[config.mk]
export PLATFORM = ihp-sg13g2
export DESIGN_NAME = ov7670_stream_capture
export DESIGN_NICKNAME = d
export VERILOG_FILES = /design/src/rtl/ov7670_pkg.sv /design/src/rtl/capture_fifo.sv /design/src/rtl/ov7670_stream_capture.sv
export SDC_FILE = /design/constraint.sdc
export NUM_CORES = 1
export LEC_CHECK = 0
export BUFFER_PORTS_ARGS = -buffer_cell sg13g2_buf_2
export CAP_MARGIN = 10
export CORE_MARGIN = 22
export CORE_UTILIZATION = 43
export CTS_CLUSTER_SIZE = 4
export DETAILED_ROUTE_END_ITERATION = 16
export SYNTH_ARGS = -nofsm -noshare
export SYNTH_HDL_FRONTEND = slang
export SYNTH_SLANG_ARGS = --single-unit
[constraint.sdc]
create_clock -name clock -period 1.5 [get_ports clock]
set_input_delay 0 -clock clock [delete_from_list [all_inputs] [get_ports clock]]
set_output_delay 0 -clock clock [all_outputs]
set_load 0.02 [all_outputs]
[src/rtl/ov7670_pkg.sv]
// Shared definitions for the OV7670 stream capture path.
// FSM encoding and sensor default geometry.
package ov7670_pkg;

   typedef enum logic [1:0] {
      ST_IDLE    = 2'd0,
      ST_WAIT_VS = 2'd1,
      ST_ACTIVE  = 2'd2
   } cap_state_t;

   localparam int QVGA_W = 320;
   localparam int QVGA_H = 240;

   // first byte on the bus is the most significant pixel byte
   localparam bit MSB_FIRST = 1'b1;

endpackage

[src/rtl/capture_fifo.sv]
// Synchronous FIFO for captured pixels.
// Full-plus-pop writes are accepted; read data is zero when empty.
module capture_fifo #(
   parameter int WIDTH = 18,
   parameter int DEPTH = 16
) (
   input  logic             clock,
   input  logic             reset,
   input  logic             push,
   input  logic [WIDTH-1:0] wdata,
   input  logic             pop,
   output logic [WIDTH-1:0] rdata,
   output logic             full,
   output logic             empty
);

   localparam int AW = $clog2(DEPTH);

   logic [WIDTH-1:0] mem [DEPTH];
   logic [AW:0]      wr_q;
   logic [AW:0]      rd_q;
   logic             wr_en;
   logic             rd_en;

   assign empty = (wr_q == rd_q);
   assign full  = (wr_q[AW] != rd_q[AW]) &&
                  (wr_q[AW-1:0] == rd_q[AW-1:0]);
   assign wr_en = push && (!full || pop);
   assign rd_en = pop && !empty;
   assign rdata = empty ? '0 : mem[rd_q[AW-1:0]];

   always_ff @(posedge clock) begin
      if (wr_en) mem[wr_q[AW-1:0]] <= wdata;
   end

   always_ff @(posedge clock or negedge reset) begin
      if (!reset) begin
         wr_q <= '0;
         rd_q <= '0;
      end else begin
         if (wr_en) wr_q <= wr_q + (AW+1)'(1);
         if (rd_en) rd_q <= rd_q + (AW+1)'(1);
      end
   end

endmodule

[src/rtl/ov7670_stream_capture.sv]
// OV7670 bus capture: sync, pixel assembly, crop window, FIFO,
// and valid/ready pixel stream with frame/line sideband.
module ov7670_stream_capture
   import ov7670_pkg::*;
#(
   parameter int BYTES_PER_PIXEL = 2,
   parameter int FIFO_DEPTH      = 16,
   parameter int X_START         = 0,
   parameter int X_END           = QVGA_W - 1,
   parameter int Y_START         = 0,
   parameter int Y_END           = QVGA_H - 1,
   parameter int CNT_W           = 10
) (
   input  logic                         clock,
   input  logic                         reset,
   input  logic                         cam_pclk,
   input  logic                         cam_vsync,
   input  logic                         cam_href,
   input  logic [7:0]                   cam_data,
   input  logic                         capture_en,
   input  logic                         clear_ovf,
   output logic [8*BYTES_PER_PIXEL-1:0] pixel_data,
   output logic                         pixel_valid,
   input  logic                         pixel_ready,
   output logic                         pixel_sof,
   output logic                         pixel_eol,
   output logic                         frame_active,
   output logic [15:0]                  frame_count,
   output logic                         overflow
);

   localparam int PW = 8 * BYTES_PER_PIXEL;
   localparam int EW = PW + 2;
   localparam logic [1:0] LAST_PH = 2'(BYTES_PER_PIXEL - 1);
   localparam logic [CNT_W-1:0] CNT_MAX = '1;

   logic [10:0]      sync1;
   logic [10:0]      sync2;
   logic             pclk_rise_q;
   logic             href_fall_q;
   logic             vs_rise_q;
   logic             vs_fall_q;
   cap_state_t       state_q;
   cap_state_t       state_d;
   logic [1:0]       phase_q;
   logic [CNT_W-1:0] col_q;
   logic [CNT_W-1:0] line_q;
   logic [PW-1:0]    pix_q;
   logic [PW+7:0]    pix_cat;
   logic [PW-1:0]    pix_nxt;
   logic             push_q;
   logic [EW-1:0]    entry_q;
   logic             pushed_q;
   logic             take;
   logic             in_win;
   logic             at_sof;
   logic             at_eol;
   logic             pop;
   logic             drop;
   logic             fifo_full;
   logic             fifo_empty;
   logic [EW-1:0]    fifo_rdata;

   // bit map: 10 pclk, 9 vsync, 8 href, 7:0 data
   always_ff @(posedge clock or negedge reset) begin
      if (!reset) begin
         sync1       <= '0;
         sync2       <= '0;
         pclk_rise_q <= 1'b0;
         href_fall_q <= 1'b0;
         vs_rise_q   <= 1'b0;
         vs_fall_q   <= 1'b0;
      end else begin
         sync1       <= {cam_pclk, cam_vsync, cam_href, cam_data};
         sync2       <= sync1;
         pclk_rise_q <= sync1[10] & ~sync2[10];
         href_fall_q <= ~sync1[8] & sync2[8];
         vs_rise_q   <= sync1[9] & ~sync2[9];
         vs_fall_q   <= ~sync1[9] & sync2[9];
      end
   end

   always_ff @(posedge clock or negedge reset) begin
      if (!reset) state_q <= ST_IDLE;
      else        state_q <= state_d;
   end

   always_comb begin
      state_d = state_q;
      unique case (state_q)
         ST_IDLE:
            if (capture_en) state_d = ST_WAIT_VS;
         ST_WAIT_VS:
            if (vs_fall_q)
               state_d = capture_en ? ST_ACTIVE : ST_IDLE;
         ST_ACTIVE:
            if (vs_rise_q) state_d = ST_WAIT_VS;
         default:
            state_d = ST_IDLE;
      endcase
   end

   always_comb begin
      frame_active = (state_q == ST_ACTIVE);
   end

   assign take    = frame_active & pclk_rise_q & sync2[8];
   assign pix_cat = {pix_q, sync2[7:0]};
   assign pix_nxt = pix_cat[PW-1:0];

   assign in_win = (int'(col_q) >= X_START) &&
                   (int'(col_q) <= X_END) &&
                   (int'(line_q) >= Y_START) &&
                   (int'(line_q) <= Y_END);
   assign at_sof = (int'(col_q) == X_START) &&
                   (int'(line_q) == Y_START);
   assign at_eol = (int'(col_q) == X_END);

   always_ff @(posedge clock or negedge reset) begin
      if (!reset) begin
         phase_q <= '0;
         col_q   <= '0;
         line_q  <= '0;
         pix_q   <= '0;
         push_q  <= 1'b0;
         entry_q <= '0;
      end else begin
         push_q <= 1'b0;
         if (vs_fall_q) begin
            phase_q <= '0;
            col_q   <= '0;
            line_q  <= '0;
         end else if (vs_rise_q) begin
            phase_q <= '0;
         end else if (href_fall_q && frame_active) begin
            phase_q <= '0;
            col_q   <= '0;
            if (line_q != CNT_MAX)
               line_q <= line_q + CNT_W'(1);
         end else if (take) begin
            pix_q <= pix_nxt;
            if (phase_q == LAST_PH) begin
               phase_q <= '0;
               if (col_q != CNT_MAX)
                  col_q <= col_q + CNT_W'(1);
               push_q  <= in_win;
               entry_q <= {at_sof, at_eol, pix_nxt};
            end else begin
               phase_q <= phase_q + 2'd1;
            end
         end
      end
   end

   assign pop  = pixel_valid & pixel_ready;
   assign drop = push_q & fifo_full & ~pop;

   // a frame only counts once it has produced a pixel
   always_ff @(posedge clock or negedge reset) begin
      if (!reset) begin
         pushed_q    <= 1'b0;
         frame_count <= '0;
         overflow    <= 1'b0;
      end else begin
         if (vs_fall_q)   pushed_q <= 1'b0;
         else if (push_q) pushed_q <= 1'b1;
         if (frame_active && vs_rise_q && (pushed_q || push_q))
            frame_count <= frame_count + 16'd1;
         overflow <= drop | (overflow & ~clear_ovf);
      end
   end

   capture_fifo #(
      .WIDTH(EW),
      .DEPTH(FIFO_DEPTH)
   ) u_fifo (
      .clock(clock),
      .reset(reset),
      .push (push_q),
      .wdata(entry_q),
      .pop  (pop),
      .rdata(fifo_rdata),
      .full (fifo_full),
      .empty(fifo_empty)
   );

   assign pixel_valid = ~fifo_empty;
   assign {pixel_sof, pixel_eol, pixel_data} = fifo_rdata;

endmodule

==> impl.org, run 1 <==
** Placed design
- The wire-length estimate of the detail-placed layout is between 40 and 50 mm.
- Input/output buffers :: 52
- After detailed placement, the total cell area comes to about 0.036 mm^2.
- Placer congestion estimate :: about 0.49

** GRT
- Global-route wire length before repair :: between 80 and 90 mm
- Via count of the first global-routing pass :: 11800
- Largest net degree at the start of global routing :: 17
- Global route total overflow :: 0
- The initial antenna violation count is 0.
- Global routing consumed, over all layers together, under 10% of the routing resources.

** Die
- Die extent in y :: around 320 um
- Top-level I/O count :: 53
- TAP cells :: 0
- Die extent in x :: 321 um
- Total number of placement rows :: 73
- The floorplan step defined a die boundary enclosing 0.103 mm^2.
- Once the floorplan was initialized, standard cells occupied about 43% of the core.
- Area inside the core boundary :: between 0.07 and 0.08 mm^2

** Synthesis
- Top_reg_cell synth :: dfrbpq_1
- In the post-synthesis netlist, the cell with the most instances is dfrbpq_1.
- The average instance in the mapped netlist occupies around 27 um^2.
- Sequential element share of the synthesized area :: between 50% and 60%
- Summed over all instances, the cell type with the most area after synthesis is dfrbpq_1.
- Top cells by count, synth :: 393 x dfrbpq_1, 327 x mux2_1, 76 x mux4_1
- Summed instance area of the synthesized netlist :: between 0.03 and 0.04 mm^2
- Synth top area share :: approximately three fifths
- Number of warnings reported in the yosys synthesis log :: 1
- The synthesized design contains between 300 and 400 register bits.
- Number of distinct library cell variants in the gate-level netlist after synthesis :: 36
- Synthesized instance count :: between 1000 and 1500
- By area the synthesized netlist is led by dfrbpq_1 58%, mux2_1 18%, mux4_1 8.8%.

** Clock tree
- The clock passes through at most 3 buffers.
- The clock net in this run drives a total of 393 sinks.
- Maximum level of the CTS H-tree :: 4
- Clock-pin slew was measured on the worst setup and hold paths at about 0.020 ns.
- Total CTS buffers :: roughly 120
- The clock reaches the later pin of the worst-skew pair after roughly 0.43 ns.
- The root buffer cell chosen for the clock tree is buf_8.
- CTS tree :: done

** Outcome
- The run finished, with violations left.
- Failing checks :: fanout limit, setup timing

** Run
- The tool flagged a number of max-cap violations equal to 0.

** Timing
- The final critical path takes up 103% of the cycle.
- Setup repair after global routing missed its margin :: true
- For the finished layout, the period the worst path requires is between 1.5 and 2 ns.
- Setup Skew :: about 0.012 ns
- Setup Viol. Count Final :: 96
- The hold violation count in the final report came to 0.
- For the final routed database, the setup TNS stands at -1.76 ns.
- Relative slew slack :: 89.4%
- Peak clock frequency supported by timing :: 644 MHz
- The number of max-slew violations in the final report came to 0.
- The number of max-fanout violations in the final report is 1.
- Minimum hold slack :: about 0.045 ns
- For the pin with the worst max-slew slack, the measured transition is 0.267 ns.
- Across all setup checks in the final design, the least slack found is -0.0517 ns.

** Detailed routing
- Initial DRC Count :: about 460
- Number of routed nets with antenna violations :: 0
- In the routed layout, each cell is associated on average with a via count of 5.92.
- For this run, design rule violations remaining after detail routing come to 0.
- Detailed-route wire length :: ~59 mm
- Routed length on Metal4 :: just over 900 um
- Average detailed-routed wire length per instance :: 32.5 um
- WL Metal2 :: 31.6 mm
- Length of the first detailed-routing pass in iterations :: 4
- For this block, the via count after detailed routing is 10700.
- Routed wire length on Metal3 :: about 27 mm

** Setup path
- Sort of element at the end of the critical path :: output pin
- Max FO, Critical Path :: 8
- Arrival time of the worst setup path :: 1.55 ns
- Critical Path Start Type :: flip-flop
- The critical path starts at u_fifo.rd_q[0].
- Setup CP Type :: flip-flop to output pin
- WP data required :: roughly 1.5 ns
- Crit Reg-Reg Startpoint :: u_fifo.rd_q[0]

** Finish
- After filler insertion, the fill cell instance count of the layout stands at 3501.
- N_diodes :: 0
- The finished cells cover about 0.044 mm^2.
- The net count of the finished layout is about 1800.
- Fraction of layout cells with a size suffix above 1 :: a little under a fifth
- Once layout is complete, the utilization of the core stands at a little under three fifths.
- The area growth from synthesis to layout is 33.2%.

** Power
- The design draws approximately 37 mW.
- The worst-case IR drop observed on VDD is about 15 mV.
- The analysis attributes to cell leakage a power of 2480 nW.
- In this run the power density over the cells is 848 mW/mm^2.

** Hold path
- HP Class :: primary input to flip-flop
- Critical hold path startpoint :: cam_data[3]
-- kinds of logic after synthesis --
logic type | share of synthesized area, %
xor+xnor | 1.59
compound gates | 2.00
mux | 26.8
buf+inv | 5.74
other cells | 0.0220
flops | 58.4
simple gates | 5.42
-- power by group --
part / switching [mW] / internal (mW)
clock network: 4.39 / 12.4
registers: 0.111 / 14.5
logic: 2.02 / 3.87
-- stage by stage --
stage / setup slack, ns / cells
2_1_floorplan: 0.141 / 1507
3_3_place_gp: -0.0624 / 1620
3_5_place_dp: -0.0568 / 1620
4_1_cts: -0.114 / 1787
5_1_grt: -0.168 / 1814
6_report: -0.0517 / 1814
-- sequential cells by signal (all words and copies together), names as in the netlist, 2 cells and up --
| name | count |
|---|---|
| frame_count | 16 |
| pix_q | 8 |
| phase_q | 2 |
| u_fifo.rd_q | 5 |
| sync2 | 11 |
| sync1 | 11 |
| col_q | 10 |
| entry_q | 18 |
| u_fifo.wr_q | 5 |
| line_q | 10 |
| u_fifo.mem | 288 |
| state_q | 2 |
-- critical path: stages (launching register included) --
cell	delay, ns
dfrbpq_2	0.19
buf_8	0.09
buf_8	0.11
buf_16	0.10
buf_2	0.09
mux4_1	0.22
mux2_1	0.12
nand2b_1	0.04
a21oi_1	0.06
buf_2	0.11
-- path summary, 6_finish.rpt --
path	end	slack (ns)	cells past startpoint
min in group asynchronous	entry_q[6]	0.28	3
hold reg to reg	sync2[0]	0.19	0
setup / recovery	pixel_sof	-0.05	9
max in group asynchronous	line_q[5]	0.82	4
setup reg to reg	u_fifo.mem[10][9]	-0.04	10
hold / removal	sync1[3]	0.04	2
-- layout by cell type (no fill, tap or decap), types with 13 or more instances in the layout --
cell           instances
dfrbpq_1             390
mux2_1               327
tiehi                288
buf_16               151
buf_1                103
buf_8                 78
mux4_1                76
buf_2                 57
o21ai_1               34
dlygate4sd3_1         24
xnor2_1               23
nand2_1               23
nand2b_1              21
and2_1                19
nor2_1                15
nand3_1               15
buf_4                 15
xor2_1                13
nand4_1               13
nor2_2                13
inv_1                 13
-- what timing repair did --
item,CTS,global route
resized for setup,146,69
setup buffers,16,27
pin swaps,25,20
endpoints found under the setup margin,19,265
hold endpoints to repair,41,3
hold buffers,21,3
-- layer usage --
metal | up-vias | GRT usage [%] | share of wire (%)
Metal4 | 0 | 0.0331 | 1.6
Metal5 | - | 0 | 0
Metal3 | 105 | 12.5 | 45
Metal1 | 5687 | - | -
Metal2 | 4952 | 17.9 | 53
-- layout make-up --
class	instances	area [um^2]	share of cell area, %
tie cells	288	2090	4.76
multi-input cells	690	11900	27.1
clock buffers	129	5830	13.3
repair buffers	299	4730	10.8
flip-flops and latches	393	19300	43.9
clock inverters	2	12.7	0.0289
inverters	13	72.6	0.165
Note: power is estimated with default switching activity, not from simulation.
==> run 2, diff against run 1 <==
--- a/config.mk
+++ b/config.mk
@@ -8,7 +8,7 @@
 export BUFFER_PORTS_ARGS = -buffer_cell sg13g2_buf_2
 export CAP_MARGIN = 10
 export CORE_MARGIN = 22
-export CORE_UTILIZATION = 43
+export CORE_UTILIZATION = 45
 export CTS_CLUSTER_SIZE = 4
 export DETAILED_ROUTE_END_ITERATION = 16
 export SYNTH_ARGS = -nofsm -noshare
==> impl.org, run 2 (same netlist as run 1, synthesis figures left out) <==
** Power
- Proportion of power drawn by combinational gates :: 15.9%
- Total power :: about 37 mW
- Fraction of power spent switching nets :: 17.3%
- Power per standard cell area :: around 850 mW/mm^2
- Leakage power total :: roughly 2200 nW
- VDD sags by at most about 12 mV.
- Reg power frac :: 39.3%
- Power share of the clock group :: between 40 and 50%
- Internal Power :: roughly 30 mW
- In this run the power spent charging and discharging nets is 6.45 mW.

** Outcome
- Status :: finished, violations left
- The checks that failed: fanout limit, setup timing.

** Placed design
- Input and output buffers added on the ports amount to 52.
- Placement Setup Slack :: -0.0607 ns
- After legalization and detailed placement, the total HPWL measured 41.3 mm.
- Cell count after placement :: about 1600
- Placer congestion estimate :: about 0.50

** Timing
- The number of max-slew violations in the final report is 0.
- Measured against its own limit, the worst slew margin works out to approximately 89%.
- Total negative setup slack :: -0.131 ns
- After layout, the worst setup slack is -0.0304 ns.
- Peak clock frequency supported by timing :: around 650 MHz
- The final critical path takes up 102% of the cycle.
- The hold violation count in the final report was 0.
- Slew at the pin with the worst max-slew slack :: around 0.28 ns
- Setup Viol. Count Final :: 11
- Setup repair after global routing could not meet its margin everywhere.
- For the final database, setup skew stands at around 0.011 ns.
- Max-fanout violation count :: 1
- Period minus WS final :: roughly 1.5 ns

** Die
- TAP cells :: 0
- After floorplanning, the core was divided into 71 placement rows.
- For this design the top-level I/O count stands at 53.
- From left edge to right edge, the die measures around 310 um.
- Total Die Area :: 0.0990 mm^2
- For this configuration, the core starts out at a cell density of a little under half.
- Die extent in y :: roughly 310 um
- After floorplanning, the core was sized to cover just over 0.07 mm^2.

** Setup path
- Broken down by cell family, the worst path's largest delay share belongs to buffers and inverters.
- Critical path's largest stage delay :: 0.20 ns
- Traced cell by cell, the critical path runs through buf_16, buf_16, buf_16, mux4_1, nand2b_1, a22oi_1, nor3_2, buf_2.
- Crit Reg-Reg Startpoint :: u_fifo.rd_q[0]
- STA classifies the critical path startpoint as a flip-flop.
- Setup CP Type :: flip-flop to output pin
- WP data required :: 1.50 ns
- The critical path crosses 8 cells after its start point.
- The critical path contains buffers and inverters numbering 4 combined.
- Reg-to-reg setup timing slack :: -0.01 ns
- Library cell appearing most often on the critical path :: buf_16
- Sort of element at the end of the critical path :: output pin
- Reg-to-Reg End :: u_fifo.mem[7][17]
- Of all nets on the critical path, the largest fanout is 8.
- Slowest cell on crit path :: dfrbpq_2
- FF-to-FF path depth :: 10
- Arrival time of the worst setup path :: ~1.5 ns

** GRT
- Number of antenna violations at the first check in global routing :: 0
- Entering global routing, the biggest net connects 17 pins.
- Global route total overflow :: 0
- Global-route usage over all layers :: 7.90%
- The via count of the first global-routing pass came to around 12000.
- The first global-routing pass estimated 90.0 mm of wire.

** Clock tree
- The root buffer cell chosen for the clock tree is buf_8.
- Clock Pin Slew Worst Setup and Hold Paths :: ~0.02 ns
- The clock drives roughly 400 sinks.
- The later pin in the worst-skew pair is clocked with a latency of 0.42 ns.
- CTS tree :: done
- Maximum level of the CTS H-tree :: 4
- Counting the buffers created by CTS gives between 100 and 150.
- In this run the deepest clock path goes through 3 buffers.

** Finish
- Fraction of layout cells with a size suffix above 1 :: slightly below 20%
- Number of flip-flops in the largest register :: about 290
- Layout area overhead :: 33.1%
- N_diodes :: 0
- Non-filler instance count after layout :: around 1800
- At the end of the flow the core is filled with cells to 60.5%.
- The final layout contains approximately 1800 nets.
- Commonest cells after routing, fill and taps aside :: 389 x dfrbpq_1, 326 x mux2_1, 288 x tiehi
- Most frequent standard cell in the layout excluding fill and tap cells :: dfrbpq_1

** Detailed routing
- Initial DRC Count :: about 320
- Count of vias placed by the detailed router :: 10700
- Dividing the detail-routed wire length by the instance count gives approximately 33 um.
- Detailed-route wire length :: approximately 59 mm
- Via-per-instance ratio :: ~5.9
- The detail route stage leaves a number of antenna-violating nets equal to 0.
- # DRC :: 0
- Length of the first detailed-routing pass in iterations :: 4

** Hold path
- Worst hold path stage count :: 2
- Critical hold path startpoint :: cam_data[2]
- For hold timing, the worst endpoint is sync1[2].
- The path class of the tightest hold or removal check is primary input to flip-flop.

** Run
- Max-cap violations :: 0
run 2: cell count changes in the layout (fill, tap and decap cells not counted), sizes merged:
cell,before,now
buf,404,402
dlygate4sd3,24,21
run 2: per-layer routing:
metal / up-vias / routed length (um) / global-route usage [%]
Metal1: 5689 / - / -
Metal2: 4932 / 30700 / 18.4
Metal3: 103 / 27500 / 13.6
Metal4: 0 / 903 / 0.0822
Metal5: - / 0 / 0
run 2: worst max path at each step:
| stage | slack (ns) | to | start |
|---|---|---|---|
| global route | -0.18 | pixel_data[9] | u_fifo.rd_q[1] |
| detailed placement | -0.06 | pixel_data[13] | u_fifo.rd_q[2] |
| finish | -0.03 | pixel_eol | u_fifo.rd_q[0] |
| floorplan | 0.14 | u_fifo.mem[7][10] | u_fifo.wr_q[0] |
| global placement | -0.08 | pixel_data[13] | u_fifo.rd_q[2] |
| CTS | -0.10 | pixel_data[0] | u_fifo.rd_q[1] |
run 2: worst reg2reg max path, stage delays in order (launching register included):
cell	delay, ns
dfrbpq_2	0.20
buf_1	0.09
xnor2_1	0.09
nand4_1	0.09
buf_2	0.11
buf_8	0.08
o21ai_1	0.09
buf_4	0.14
nand2b_2	0.20
buf_8	0.14
mux2_1	0.16
run 2: area by class of cell:
type	count	area, um^2
Clock buffer	129	5830
Clock inverter	2	12.7
Fill cell	3254	28700
Inverter	13	72.6
Multi-Input combinational cell	690	11900
Sequential cell	393	19300
Tie cell	288	2090
Timing Repair Buffer	294	4710
run 2: through the flow:
stage               hold WS [ns]  instance area (um^2)
floorplan                 0.0322                 35000
finish                    0.0511                 43900
global placement          0.0913                 35600
global route             0.00197                 43900
CTS                      0.00285                 43100
detailed placement        0.0911                 35600
run 2: repair_timing:
item	CTS	global route
gates resized for setup	146	68
hold buffers	20	1
pin swaps	29	23
endpoints found under the hold margin	28	1
setup endpoints to repair	19	199
setup buffers	18	20
run 2: power groups by stage:
| stage | clock network [mW] | registers [mW] | logic [mW] |
|---|---|---|---|
| global route | 17.3 | 14.6 | 6.16 |
| finish | 16.7 | 14.6 | 5.91 |
| detailed placement | 0 | 14.7 | 4.43 |
| global placement | 0 | 14.7 | 4.43 |
| CTS | 16.8 | 14.6 | 5.71 |
| floorplan | 0 | 14.6 | 3.62 |
==> run 3, diff against run 2 <==
--- a/config.mk
+++ b/config.mk
@@ -7,10 +7,11 @@
 export LEC_CHECK = 0
 export BUFFER_PORTS_ARGS = -buffer_cell sg13g2_buf_2
 export CAP_MARGIN = 10
-export CORE_MARGIN = 22
+export CORE_ASPECT_RATIO = 1.75
 export CORE_UTILIZATION = 45
 export CTS_CLUSTER_SIZE = 4
 export DETAILED_ROUTE_END_ITERATION = 16
+export PLACE_DENSITY_LB_ADDON = 0.08
 export SYNTH_ARGS = -nofsm -noshare
 export SYNTH_HDL_FRONTEND = slang
 export SYNTH_SLANG_ARGS = --single-unit
==> impl.org, run 3 (same netlist as run 1, synthesis figures left out) <==
** Outcome
- The run finished, with violations left.
- The checks that failed: fanout limit.

** Setup path
- WP data required :: around 1.7 ns
- Critical Path Start Type :: flip-flop
- In this run the worst path has a maximum fanout of 7.
- Crit Reg-Reg Startpoint :: u_fifo.rd_q[0]
- By startpoint and endpoint, the worst setup path is classified as flip-flop to flip-flop.
- STA puts the critical path data arrival time at 1.69 ns.
- The critical path starts at u_fifo.rd_q[0].
- The worst setup path is captured at a flip-flop.

** Detailed routing
- # DRC :: 0
- Detailed-route wire length :: 60.8 mm
- The first TritonRoute pass finished after 4 iterations.
- Dividing the detail-routed via count by the number of cells gives between 6 and 7.
- Count of vias placed by the detailed router :: around 11000
- The detailed router finished its first iteration with around 530 violations.
- Dividing the detail-routed wire length by the instance count gives between 30 and 40 um.
- Once detail routing completed, the nets flagged for antenna violations numbered 0.

** Finish
- Commonest cells after routing, fill and taps aside :: 391 x dfrbpq_1, 327 x mux2_1, 288 x tiehi
- Across the whole layout, storage elements account for 0.0193 mm^2.
- Total area of multi-input combinational cells :: roughly 0.012 mm^2
- The final layout contains 1788 nets.
- Fraction of layout cells with a size suffix above 1 :: around 18%
- Most frequent standard cell in the layout excluding fill and tap cells :: dfrbpq_1
- The number of antenna diodes in the final layout is 0.
- The register with the most flip-flops in the layout has 288 of them.
- From synthesis to final layout, the design area changed by 30.4%.
- Count of fill cells added during filler insertion :: between 3000 and 4000

** Clock tree
- In this run the clock root is driven by a buf_16.
- In this run the deepest clock path goes through 3 buffers.
- Number of sinks on the clock net :: 393
- Insertion delay of the later-clocked pin in the worst-skew pair :: 0.34 ns
- CTS tree :: done
- Clock Pin Slew Worst Setup and Hold Paths :: around 0.02 ns
- The H-tree was split into 4 levels.
- Total CTS buffers :: ~120

** Placed design
- Input and output buffers added on the ports amount to 52.
- Final HPWL from detailed placement :: 43.6 mm
- Placer congestion estimate :: ~0.5

** Die
- Die extent in y :: 393 um
- For this configuration, the core starts out at a cell density of a little under half.
- The die is 240 um wide.
- The die covers between 0.09 and 0.1 mm^2.
- TAP cells :: 0
- In this run the standard cell core region covers just over 0.07 mm^2.
- The floorplan has 94 rows.
- Top-level I/O count :: 53

** Timing
- Summed over all failing endpoints, the final setup total negative slack is 0 ns.
- Peak clock frequency supported by timing :: ~670 MHz
- Max-fanout violation count :: 1
- Setup Skew :: about 0.013 ns
- The hold violation count in the final report is 0.
- Headroom to the max-slew limit came out at 83.9%.
- The worst path needs around 1.5 ns of the cycle, external delays included.
- The number of max-slew violations in the final report was 0.
- Setup repair after global routing could not meet its margin everywhere.
- The tightest hold path in the finished design has a slack of ~0.13 ns.
- At the pin with the least slew margin, the transition time is ~0.4 ns.
- Setup Viol. Count Final :: 0
- Dividing the final minimum period by the clock period gives between 90% and 100%.

** Power
- Power per standard cell area :: 854 mW/mm^2
- Power comes to 36.7 mW.
- Largest vdd supply drop :: 10.8 mV
- Leakage power total :: ~2200 nW

** GRT
- Global routing consumed, over all layers together, under 10% of the routing resources.
- Largest net degree at the start of global routing :: 17
- The via count of the first global-routing pass is 11600.
- Global route total overflow :: 0
- Global-route wire length before repair :: 91.0 mm
- Number of antenna violations at the first check in global routing :: 0

** Run
- Max-cap violations :: 0

** Hold path
- The startpoint identified for the worst hold timing path is cam_data[4].
- HP Class :: primary input to flip-flop
==> run 3: changes by cell type in the layout (fill, tap and decap cells not counted), sizes merged <==
cell,delta
dlygate4sd3,-6
buf,-18
==> run 3: report_power, final <==
part | switching [mW] | internal [mW]
clock | 4.31 | 12.4
sequential | 0.125 | 14.5
combinational | 1.89 | 3.49
==> run 3: path summary, 6_finish.rpt <==
kind / cells after the start / slack, ns / to
worst min register to register: 0 / 0.19 / sync2[6]
worst max register to register: 9 / 0.02 / u_fifo.mem[7][11]
min in group asynchronous: 2 / 0.30 / vs_fall_q
max in group asynchronous: 5 / 0.66 / u_fifo.wr_q[4]
worst min-delay path: 2 / 0.13 / sync1[4]
worst max-delay path: 9 / 0.02 / u_fifo.mem[7][11]
==> run 3: cell type report <==
class | instances | share of cell area, %
timing repair buffer | 270 | 8.89
clock inverter | 2 | 0.0296
inverter | 13 | 0.169
clock buffer | 129 | 13.6
sequential | 393 | 44.8
tie | 288 | 4.87
multi-input combinational | 690 | 27.6
==> run 3: layer usage <==
metal	vias up	track usage, %	part of all wire [%]	wire length (um)
Metal1	5639	-	-	-
Metal2	4955	23.4	58	35100
Metal4	0	0	2.2	1310
Metal3	127	12.4	40	24400
Metal5	-	0	0	0
==> run 3: stage by stage <==
step / cells / utilization [%] / worst slack, ns / instance area [um^2]
2_1_floorplan: 1507 / - / 0.141 / 35000
3_3_place_gp: 1615 / 49.0 / -0.0550 / 35500
3_5_place_dp: 1615 / 49.0 / -0.0563 / 35500
4_1_cts: 1767 / 58.5 / -0.0231 / 42400
5_1_grt: 1785 / 59.3 / -0.0965 / 43000
6_report: 1785 / 59.3 / 0.0167 / 43000
==> run 3: what timing repair did <==
action                                 CTS  global route
endpoints found under the hold margin   25             0
pin swaps                               13            13
setup endpoints to repair               19           238
hold buffers                            15             0
setup buffers                            7            18
gates cloned                             0             0
gates resized for setup                108            55
==> run 3: worst max-delay path, stage by stage (launching register included) <==
cell	delay [ns]
dfrbpq_2	0.19
buf_1	0.08
xnor2_1	0.09
nand4_1	0.15
buf_2	0.12
o21ai_1	0.10
buf_2	0.15
nand2b_2	0.19
buf_8	0.13
mux2_1	0.16
